==> config.mk <==
export PLATFORM = asap7
export DESIGN_NAME = even_sample_fifo_flat
export DESIGN_NICKNAME = d
export VERILOG_FILES = /design/src/rtl/even_sample_fifo_pkg.sv /design/src/rtl/even_sample_fifo_if.sv /design/src/rtl/even_sample_fifo_sat_counter.sv /design/src/rtl/even_sample_fifo.sv /design/src/flat_wrapper.sv
export SDC_FILE = /design/constraint.sdc
export NUM_CORES = 1
export LEC_CHECK = 0
export BUFFER_PORTS_ARGS = -buffer_cell BUFx4_ASAP7_75t_R
export CORE_ASPECT_RATIO = 1.4
export CORE_UTILIZATION = 54
export CORNER = BC
export DETAILED_ROUTE_END_ITERATION = 6
export PLACE_DENSITY = 0.74
export REMOVE_ABC_BUFFERS = 1
export SLEW_MARGIN = 20
export SYNTH_ARGS = -nofsm -noshare
export SYNTH_HDL_FRONTEND = slang
export SYNTH_SLANG_ARGS = --single-unit
export TNS_END_PERCENT = 20
==> constraint.sdc <==
# times in ps, capacitances in fF
create_clock -name clk -period 659 [get_ports clk]
set_clock_uncertainty 15 [all_clocks]
set_input_delay 131.8 -clock clk [delete_from_list [all_inputs] [get_ports clk]]
set_output_delay 131.8 -clock clk [all_outputs]
set_load 10 [all_outputs]
==> src/rtl/even_sample_fifo_pkg.sv <==
// even_fifo_pkg: shared constants and helpers for even_sample_fifo.
package even_fifo_pkg;
    localparam int ODD_CNT_W = 8;
    localparam logic [ODD_CNT_W-1:0] ODD_CNT_MAX = 8'hFF;
    function automatic int ptr_w(input int depth);
        return $clog2(depth);
    endfunction
endpackage

==> src/rtl/even_sample_fifo_if.sv <==
// even_sample_fifo_if: producer/consumer handshake and status bundle of even_sample_fifo.
interface even_sample_fifo_if
    import even_fifo_pkg::*;
#(
    parameter int WIDTH = 32,
    parameter int DEPTH = 4
);
    localparam int CW = ptr_w(DEPTH) + 1;
    logic                 in_valid;
    logic                 in_ready;
    logic [WIDTH-1:0]     in_data;
    logic                 out_valid;
    logic                 out_ready;
    logic [WIDTH-1:0]     out_data;
    logic [CW-1:0]        count;
    logic [ODD_CNT_W-1:0] odd_cnt;
    modport master (
        output in_valid, in_data, out_ready,
        input  in_ready, out_valid, out_data, count, odd_cnt
    );
    modport slave (
        input  in_valid, in_data, out_ready,
        output in_ready, out_valid, out_data, count, odd_cnt
    );
endinterface

==> src/rtl/even_sample_fifo_sat_counter.sv <==
// sat_counter: increments on inc and holds at all-ones until reset.
module sat_counter #(
    parameter int W = 8
) (
    input  logic         clk,
    input  logic         rst,
    input  logic         inc,
    output logic [W-1:0] value
);
    logic [W-1:0] r_value;
    always_ff @(posedge clk) begin
        if (rst) r_value <= '0;
        else if (inc && r_value != '1) r_value <= r_value + W'(1);
    end
    assign value = r_value;
endmodule

==> src/rtl/even_sample_fifo.sv <==
// even_sample_fifo: show-ahead FIFO storing only even words; odd words are dropped and counted.
// Define EVEN_SAMPLE_FIFO_ASSERT_EN to compile in the runtime property checks.
module even_sample_fifo
    import even_fifo_pkg::*;
#(
    parameter int WIDTH = 32,
    parameter int DEPTH = 4
) (
    input logic                clk,
    input logic                rst,
    even_sample_fifo_if.slave  bus
);
    localparam int PW = ptr_w(DEPTH);
    localparam int CW = PW + 1;

    logic [WIDTH-1:0] r_mem [DEPTH];
    logic [PW-1:0]    r_wr_ptr;
    logic [PW-1:0]    r_rd_ptr;
    logic [CW-1:0]    r_count;

    logic w_full, w_push, w_wr, w_odd, w_pop;
    assign w_full = r_count == CW'(DEPTH);
    assign w_push = bus.in_valid && bus.in_ready;
    assign w_wr   = w_push && !bus.in_data[0];
    assign w_odd  = w_push && bus.in_data[0];
    assign w_pop  = bus.out_valid && bus.out_ready;

    // in_ready gated by rst so nothing is accepted in the reset cycle
    assign bus.in_ready  = !rst && !w_full;
    assign bus.out_valid = r_count != '0;
    assign bus.out_data  = bus.out_valid ? r_mem[r_rd_ptr] : '0;
    assign bus.count     = r_count;

    always_ff @(posedge clk) begin
        if (w_wr) r_mem[r_wr_ptr] <= bus.in_data;
    end

    always_ff @(posedge clk) begin
        if (rst) begin
            r_wr_ptr <= '0;
            r_rd_ptr <= '0;
            r_count  <= '0;
        end else begin
            if (w_wr) r_wr_ptr <= r_wr_ptr + PW'(1);
            if (w_pop) r_rd_ptr <= r_rd_ptr + PW'(1);
            r_count <= r_count + CW'(w_wr) - CW'(w_pop);
        end
    end

    sat_counter #(.W(ODD_CNT_W)) u_odd_cnt (
        .clk   (clk),
        .rst   (rst),
        .inc   (w_odd),
        .value (bus.odd_cnt)
    );

`ifdef EVEN_SAMPLE_FIFO_ASSERT_EN
    logic [ODD_CNT_W-1:0] r_prev_odd;
    always_ff @(posedge clk) begin
        r_prev_odd <= rst ? '0 : bus.odd_cnt;
        if (!rst) begin
            p0: assert (!bus.out_valid || !bus.out_data[0]);
            p1: assert (r_count <= CW'(DEPTH));
            p2: assert (!w_full || !bus.in_ready);
            p3: assert (r_count != '0 || bus.out_data == '0);
            p4: assert (bus.odd_cnt >= r_prev_odd);
        end
    end
`else
`endif
endmodule

==> src/flat_wrapper.sv <==
// flat-port wrapper written by rule: the top's interface ports become plain ports
module even_sample_fifo_flat import even_fifo_pkg::*;
#(
    parameter int WIDTH = 32,
    parameter int DEPTH = 4
)
  (clk, rst, bus_in_valid, bus_in_data, bus_out_ready, bus_in_ready, bus_out_valid, bus_out_data, bus_count, bus_odd_cnt);
  even_sample_fifo_if #(.WIDTH(WIDTH), .DEPTH(DEPTH)) bus_i ();
  input logic clk;
  input logic rst;
  input wire logic [$bits(bus_i.in_valid)-1:0] bus_in_valid;
  input wire logic [$bits(bus_i.in_data)-1:0] bus_in_data;
  input wire logic [$bits(bus_i.out_ready)-1:0] bus_out_ready;
  output wire logic [$bits(bus_i.in_ready)-1:0] bus_in_ready;
  output wire logic [$bits(bus_i.out_valid)-1:0] bus_out_valid;
  output wire logic [$bits(bus_i.out_data)-1:0] bus_out_data;
  output wire logic [$bits(bus_i.count)-1:0] bus_count;
  output wire logic [$bits(bus_i.odd_cnt)-1:0] bus_odd_cnt;
  assign bus_i.in_valid = bus_in_valid;
  assign bus_i.in_data = bus_in_data;
  assign bus_i.out_ready = bus_out_ready;
  assign bus_in_ready = bus_i.in_ready;
  assign bus_out_valid = bus_i.out_valid;
  assign bus_out_data = bus_i.out_data;
  assign bus_count = bus_i.count;
  assign bus_odd_cnt = bus_i.odd_cnt;
  even_sample_fifo #(.WIDTH(WIDTH), .DEPTH(DEPTH)) u_core (.clk(clk), .rst(rst), .bus(bus_i));
endmodule
==> run_results.csv, run 1 <==
group,metric,value,unit
job,maxCapViolations,0,
sta,rsz0062_at_grt,"false",
worst_setup_path,crit_type,"reg2out",
finish,diodes,0,
global_route,grt_pass1_vias,7532,
yosys,syn_area,105.8,um2
floorplan,ios,81,
route,drtIter0Drc,181,
cts,cts.sinks,145,
worst_setup_path,crit_path_end_kind,"output port",
floorplan,initial_core_util,54.55,%
floorplan,die_y,18.56,um
floorplan,die_area,256.6,um2
hold_path,min_path_type,"reg2reg",
worst_setup_path,crit_fanout,33,
worst_setup_path,start_kind,"flip-flop",
finish,drive_above_1_share,34.05,%
global_route,grt_max_degree,78,
route,num_vias,8078,
sta,finalHoldViolations,0,
global_route,grt_pass1_wl,3751,um
route,via_per_inst,8.030,
finish,fin_area,116.7,um2
worst_setup_path,reg2regPathDepth,4,
placement,place_congestion,0.5421,
cts,worstSkewPairLatency,62,ps
route,ant_nets,0,
placement,hpwl,1362,um
cts,cts.htree.levels,4,
sta,finalMaxSlewViolations,0,
yosys,netlist_instances,855,
yosys,ys_seq_area_share,39.98,%
finish,stdcell_count,1006,
route,drcViolationCount,0,
finish,syn_to_final_growth,10.31,%
cts,cts_hold_buf,0,
floorplan,core,193.9,um2
power,ir_drop,3.179,mV
floorplan,die_w,13.83,um
worst_setup_path,cp.arrival,389,ps
placement,dp_cells,975,
cts,cts_tree,"built",
sta,fmax,1.865,GHz
floorplan,fp-row-count,61,
sta,setup-tns-final,0,ps
hold_path,holdPathStages,1,
cts,numCtsBuffers,17,
yosys,ys_ff_latch,145,
route,dr.pass1.iters,4,
global_route,grt_use_total,11.25,%
placement,placed_cell_area,110.6,um2
cts,cts_setup_buffers,0,
cts,ctsResizeCount,0,
yosys,postSynthAreaPerCell,0.1237,um2
cts,ctsRootBufferMaster,"BUFx4",
placement,port_buffers,80,
global_route,grt_overflow,0,
finish,nets,909,
yosys,yosys_warnings,1,
cts,clockBufferDepth,2,
route,drt-total-wl,2368,um
sta,finalCritPeriodShare,81.38,%
route,post_drt_wl_per_cell,2.354,um
power,leakage,75.10,nW
sta,setup_viol,0,
worst_setup_path,worstPathRequired,512,ps
cts,cts.clk_slew.worst_paths,12,ps
sta,post-route-min-period,536.3,ps
power,p_per_area,13110,nW/um2
sta,worst_slew_pin_slew,242.2,ps
sta,slew_headroom,24.30,%
power,p_total,1.529,mW
run_status,status,"completed",
yosys,synth.distinct_cells,32,
area by class of cell:
| class | instances | area (um2) |
|---|---|---|
| Tap cell | 122 | 3.558 |
| Sequential cell | 145 | 42.31 |
| Timing Repair Buffer | 84 | 8.573 |
| Clock inverter | 4 | 0.2916 |
| Inverter | 144 | 6.328 |
| Clock buffer | 27 | 5.803 |
| Fill cell | 1036 | 77.22 |
| Multi-Input combinational cell | 480 | 49.81 |
synthesized netlist by cell type:
| library cell | number | area share, % |
|---|---|---|
| XNOR2x2 | 3 | 0.45 |
| OA21x2 | 97 | 9.4 |
| AND3x1 | 8 | 0.66 |
| NOR2x1 | 8 | 0.66 |
| OR4x2 | 1 | 0.11 |
| DFFHQNx1 | 145 | 40 |
| AND2x4 | 1 | 0.14 |
| NAND2x1 | 66 | 5.5 |
| OR2x2 | 1 | 0.083 |
| NAND3x1 | 1 | 0.15 |
| AO211x2 | 2 | 0.44 |
| INVx1 | 142 | 5.9 |
| AND4x2 | 1 | 0.11 |
| OR3x1 | 4 | 0.33 |
| NOR3x1 | 2 | 0.30 |
| AO31x2 | 1 | 0.22 |
| BUFx6f | 14 | 1.9 |
| AND2x2 | 8 | 0.66 |
| OA211x2 | 67 | 7.4 |
| AND4x1 | 64 | 6.2 |
| AO21x1 | 65 | 5.4 |
| AND5x1 | 1 | 0.11 |
| OR4x1 | 4 | 0.39 |
| BUFx2 | 68 | 4.7 |
| AOI21x1 | 5 | 0.55 |
| AOI211x1 | 1 | 0.17 |
| OAI21x1 | 3 | 0.33 |
| OR5x1 | 64 | 7.1 |
| OA31x2 | 1 | 0.21 |
| BUFx3 | 4 | 0.33 |
| FAx1 | 1 | 0.19 |
| INVx2 | 2 | 0.11 |
cell families after synthesis:
group	count (synthesis)	share of synthesized area [%]
AOI/OAI and AO/OA	242	24.04
DFF	145	39.98
buffers and inverters	230	12.93
xor gates and xnor gates	3	0.4549
and+or+nand+nor	234	22.40
adders and majority gates	1	0.1930
routing by layer:
| layer | wire (um) | vias to the layer above | GRT usage (%) |
|---|---|---|---|
| M1 | - | 3041 | - |
| M2 | 823 | 4394 | 24.26 |
| M3 | 1245 | 581 | 24.46 |
| M4 | 240 | 62 | 2.839 |
| M5 | 59 | 0 | 2.944 |
| M6 | 0 | 0 | 0 |
| M7 | 0 | - | 0 |
cells in the final DEF (no fill, tap or decap), drive strengths merged:
cell type	netlist	final
AO31	1	1
OR3	4	4
NOR2	8	8
INV	144	148
OR2	1	1
OR5	64	64
NOR3	2	2
AND5	1	1
AOI211	1	1
OR4	5	5
AOI21	5	5
AND4	65	65
AO21	65	65
OA31	1	1
BUF	86	111
FA	1	1
DFFHQN	145	145
OA21	97	97
OAI21	3	3
AO211	2	2
AND3	8	8
NAND3	1	1
NAND2	66	66
XNOR2	3	3
AND2	9	9
OA211	67	67
power by group:
part	internal, mW	total (mW)	switching [mW]
registers	0.469	0.540	0.0716
logic	0.288	0.604	0.316
clock network	0.250	0.385	0.135
total	1.01	1.53	0.523
registers in the layout, indices dropped and copies added (netlist names), named ones only:
register	cells
u_core.u_odd_cnt.value	8
u_core.r_mem	128
u_core.r_rd_ptr	2
u_core.bus.count	3
u_core.r_wr_ptr	2
metrics by stage:
stage               worst slack (ps)  util (%)  hold slack [ps]
finish                         122.7     60.17            21.03
global route                   113.4     60.17            22.77
CTS                            124.7     60.17            21.10
detailed placement             194.5     57.03            20.82
global placement               197.0     57.03            20.69
floorplan                      105.8         -            19.35
path summary, 6_finish.rpt:
path	endpoint	slack (ps)	from
worst max-delay path	bus_out_data[5]	123	flip-flop
worst min-delay path	u_core.r_mem[0][0]	21	u_core.r_mem[0][0]
worst max register to register	u_core.r_wr_ptr[1]	305	u_core.bus.count[0]
worst min register to register	u_core.r_mem[0][0]	21	u_core.r_mem[0][0]
worst max-delay path, cell delays in order (launching register included):
cell,delay (ps)
DFFHQNx1,99
INVx1,106
OA211x2,66
OA21x2,18
BUFx4,26
(Power assumes the default switching activity.)
==> run 2, diff against run 1 <==
Settings changed: PLACE_DENSITY 0.74 to 0.76.
Clock period 659 ps to 480 ps, I/O delays scaled along.
==> run 2 against run 1 <==
Sequential cell count is the same; total power is 37% higher; die area is the same; final cell count rose by 0.99%; setup slack got worse by 67 ps; via count fell by 2.4%; largest cell class unchanged; highest routed layer unchanged.
==> run_results.csv, run 2 (same netlist as run 1, synthesis figures left out) <==
group,metric,value,unit
run_status,status,"completed",
power,clock_power_share,25.8,%
global_route,grt_use_total,10.84,%
power,ir_drop,4.216,mV
global_route,grt_pass1_wl,3621,um
power,p_int,1.366,mW
placement,place_congestion,0.5479,
cts,cts_hold_buf,0,
placement,hpwl,1329,um
worst_setup_path,crit_path_end_kind,"output port",
power,leakage,76.54,nW
power,p_seq_share,34.5,%
placement,pre_cts_ws,122.2,ps
worst_setup_path,start_kind,"flip-flop",
route,drcViolationCount,0,
route,num_vias,7884,
finish,final_common_cell,"DFFHQNx1",
worst_setup_path,r2r_slack,184,ps
floorplan,ios,81,
cts,cts.clk_slew.worst_paths,12,ps
sta,setup-tns-final,0,ps
route,drtIter0Drc,194,
power,sw_frac_of_total,34.90,%
floorplan,die_area,256.6,um2
worst_setup_path,cp.arrival,313,ps
floorplan,core,193.9,um2
global_route,grt_pass1_vias,7383,
power,pwr-share-comb,39.7,%
finish,drive_above_1_share,34.79,%
finish,largest_register,"u_core.r_mem",
sta,finalHoldViolations,0,
sta,setup_viol,0,
floorplan,fp-row-count,61,
worst_setup_path,crit_fanout,33,
cts,ctsRootBufferMaster,"BUFx4",
sta,rsz0062_at_grt,"false",
finish,nets,918,
route,post_drt_wl_per_cell,2.226,um
finish,utilization,60.85,%
global_route,grt_overflow,0,
cts,cts.htree.levels,4,
power,switchingPower,732.2,uW
floorplan,die_w,13.83,um
sta,fmax,2.359,GHz
cts,worstSkewPairLatency,62,ps
power,p_total,2.098,mW
finish,stdcell_count,1016,
sta,setup_slack,56.05,ps
placement,port_buffers,80,
cts,cts_setup_buffers,0,
finish,syn_to_final_growth,11.55,%
power,p_per_area,17780,nW/um2
finish,diodes,0,
route,ant_nets,0,
floorplan,initial_core_util,54.55,%
hold_path,min_path_type,"reg2reg",
sta,finalMaxSlewViolations,0,
sta,finalCritPeriodShare,88.32,%
finish,largest_reg_flops,128,
sta,post-route-min-period,423.9,ps
placement,dp_cells,984,
route,via_per_inst,7.760,
cts,ctsResizeCount,0,
route,dr.pass1.iters,4,
floorplan,die_y,18.56,um
route,drt-total-wl,2262,um
cts,numCtsBuffers,17,
cts,cts.sinks,145,
job,maxCapViolations,0,
worst_setup_path,crit_type,"reg2out",
sta,slew_headroom,40.78,%
worst_setup_path,worstPathRequired,369,ps
cts,clockBufferDepth,2,
cts,cts_tree,"built",
global_route,grt_max_degree,71,
sta,worst_slew_pin_slew,189.5,ps
finish,final_cell_mix,"DFFHQNx1, INVx1, OA21x2",
==> run 2: cell types whose count changed in the layout (fill, tap and decap cells not counted) <==
cell and change:
BUFx3 +7, INVx5 +6, BUFx4f -3, BUFx12 -2, BUFx6f +2, BUFx2 -1
BUFx24 +1, CKINVDCx5p33 +1, INVx3 -1
==> run 2: path summary, 6_finish.rpt <==
kind	from	endpoint	cells after the start
max	flip-flop	bus_out_data[24]	5
min	u_core.r_mem[0][0]	u_core.r_mem[0][0]	1
max reg2reg	u_core.bus.count[0]	u_core.r_mem[0][5]	4
min reg2reg	u_core.r_mem[0][0]	u_core.r_mem[0][0]	1
==> run 2: cell type report <==
type / instances / area (um2)
Sequential cell: 145 / 42.31
Timing Repair Buffer: 93 / 9.477
Multi-Input combinational cell: 480 / 49.81
Clock buffer: 22 / 5.351
Fill cell: 1069 / 75.90
Tap cell: 122 / 3.558
Clock inverter: 10 / 1.152
Inverter: 144 / 6.328
==> run 2: critical path, cell delays in order, from the launching register on <==
cell and delay (ps):
DFFHQNx1 36, BUFx3 32, INVx1 71, OA211x2 59, OA21x2 17, BUFx4 25
==> run 2: per-layer routing <==
layer / wire (um) / part of all wire [%] / vias up / GRT usage [%]
M1: - / - / 3060 / -
M2: 786 / 35 / 4270 / 23.06
M3: 1211 / 54 / 483 / 23.96
M4: 195 / 8.6 / 71 / 2.287
M5: 68 / 3.0 / 0 / 3.151
M6: 0 / 0 / 0 / 0
M7: 0 / 0 / - / 0
==> run 2: per-stage QoR <==
stage	cell area, um2	hold WS, ps
final	118.0	20.82
after global routing	118.0	22.40
after CTS	118.0	20.94
after detailed placement	111.5	20.71
after global placement	111.5	20.53
after floorplan	98.42	19.35
==> run 2: power groups by stage <==
stage / clock (mW) / combinational [mW] / sequential, mW
finish: 0.541 / 0.832 / 0.724
global route: 0.558 / 0.864 / 0.730
floorplan: 0 / 0.681 / 0.751
detailed placement: 0 / 0.832 / 0.740
CTS: 0.543 / 0.836 / 0.725
global placement: 0 / 0.829 / 0.739
==> run 3, diff against run 2 <==
Settings changed: CELL_PAD_IN_SITES_DETAIL_PLACEMENT set to 1, CELL_PAD_IN_SITES_GLOBAL_PLACEMENT set to 2, CORE_UTILIZATION 54 to 35, SLEW_MARGIN 20 to not set.
==> run 3 against run 2 <==
Sequential cell count stayed put; critical path depth unchanged; maximum frequency decreased by 0.94%; sequential power barely moved; setup slack got worse by 4.0 ps; non-clock buffer count is 3 higher; critical path type unchanged; largest cell class unchanged; highest routed layer unchanged.
==> run_results.csv, run 3 (same netlist as run 1, synthesis figures left out) <==
group,metric,value,unit
placement,port_buffers,80,
finish,syn_to_final_growth,12.90,%
sta,finalCritPeriodShare,89.16,%
power,ir_drop,4.652,mV
finish,seq_area,42.31,um2
placement,placed_cell_area,112.5,um2
run_status,status,"completed",
sta,setup-tns-final,0,ps
route,ant_nets,0,
finish,diodes,0,
finish,fin_area,119.4,um2
global_route,grt_pass1_vias,7707,
cts,cts.sinks,145,
worst_setup_path,cpPeakStageDelay,73,ps
sta,hold_ws,20.44,ps
power,leakage,77.47,nW
sta,slew_headroom,52.33,%
sta,setup_viol,0,
placement,hpwl,1619,um
worst_setup_path,cp.arrival,317,ps
floorplan,die_w,16.69,um
worst_setup_path,crit_fanout,33,
cts,cts_hold_buf,0,
worst_setup_path,critical_path_buf_inv_count,3,
finish,multi_input_area,49.81,um2
worst_setup_path,critPathTopFamily,"buffers and inverters",
sta,worst_slew_pin_slew,152.6,ps
route,via_per_inst,7.501,
worst_setup_path,r2r_slack,167,ps
route,num_vias,7854,
finish,fillers,1819,
floorplan,die_y,22.57,um
route,dr.pass1.iters,4,
placement,place_congestion,0.5340,
worst_setup_path,crit_type,"reg2out",
cts,cts_setup_buffers,0,
placement,dp_cells,1015,
finish,final_common_cell,"DFFHQNx1",
cts,ctsRootBufferMaster,"BUFx4",
worst_setup_path,crit_chain,"BUFx3 -> INVx1 -> OA211x2 -> OA21x2 -> BUFx4",
hold_path,min_path_type,"reg2reg",
worst_setup_path,worstPathRequired,369,ps
route,drcViolationCount,0,
finish,final_cell_mix,"DFFHQNx1, INVx1, OA21x2",
sta,finalHoldViolations,0,
sta,fmax,2.337,GHz
global_route,grt_use_total,8.660,%
sta,post-route-min-period,428.0,ps
route,post_drt_wl_per_cell,2.563,um
route,drt-total-wl,2683,um
cts,cts.clk_slew.worst_paths,14,ps
finish,drive_above_1_share,35.12,%
finish,largest_reg_flops,128,
floorplan,initial_core_util,35.69,%
sta,rsz0062_at_grt,"false",
cts,worstSkewPairLatency,63,ps
floorplan,die_area,376.7,um2
sta,finalMaxSlewViolations,0,
global_route,grt_max_degree,68,
route,drtIter0Drc,155,
cts,numCtsBuffers,17,
worst_setup_path,start_kind,"flip-flop",
power,p_total,2.164,mW
floorplan,fp-row-count,75,
worst_setup_path,cp_slowest_cell,"INVx1",
finish,nets,921,
power,p_per_area,18120,nW/um2
global_route,grt_pass1_wl,4104,um
floorplan,ios,81,
floorplan,core,296.3,um2
finish,stdcell_count,1047,
cts,ctsResizeCount,0,
cts,clockBufferDepth,2,
worst_setup_path,crit_path_end_kind,"output port",
cts,cts_tree,"built",
job,maxCapViolations,0,
finish,largest_register,"u_core.r_mem",
global_route,grt_overflow,0,
cts,cts.htree.levels,4,
run 3: cell count changes in the layout (fill, tap and decap cells not counted), sizes merged:
cell / change
BUF: +7
INV: -3
CKINVDC: -1
run 3: layout make-up:
cell class	count	area share, %
multi-input combinational	480	41.71
sequential	145	35.43
timing repair buffer	96	8.059
clock buffer	26	5.433
inverter	144	5.311
tap	150	3.663
clock inverter	6	0.3907
run 3: worst paths after layout:
check                      start                  end  cells after the start
min           u_core.r_mem[0][0]   u_core.r_mem[0][0]                      1
max                    flip-flop     bus_out_data[29]                      5
max reg2reg  u_core.bus.count[0]  u_core.bus.count[2]                      8
min reg2reg   u_core.r_mem[0][0]   u_core.r_mem[0][0]                      1
run 3: power breakdown:
part | switching, mW | internal, mW
Combinational | 0.453 | 0.389
Sequential | 0.0834 | 0.643
Clock | 0.198 | 0.397
Total | 0.735 | 1.43
run 3: layer usage:
metal	vias to the layer above	routed length, um	global-route usage [%]
M1	3066	-	-
M2	4436	1070	18.68
M3	297	1412	19.14
M4	55	137	1.769
M5	0	62	2.144
M6	0	0	0
M7	-	0	0
run 3: metrics by stage:
step           utilization [%]  setup slack (ps)
2_1_floorplan                -            -37.44
3_3_place_gp             37.95             115.0
3_5_place_dp             37.95             115.1
4_1_cts                  40.30             46.93
5_1_grt                  40.30             33.23
6_report                 40.30             52.04
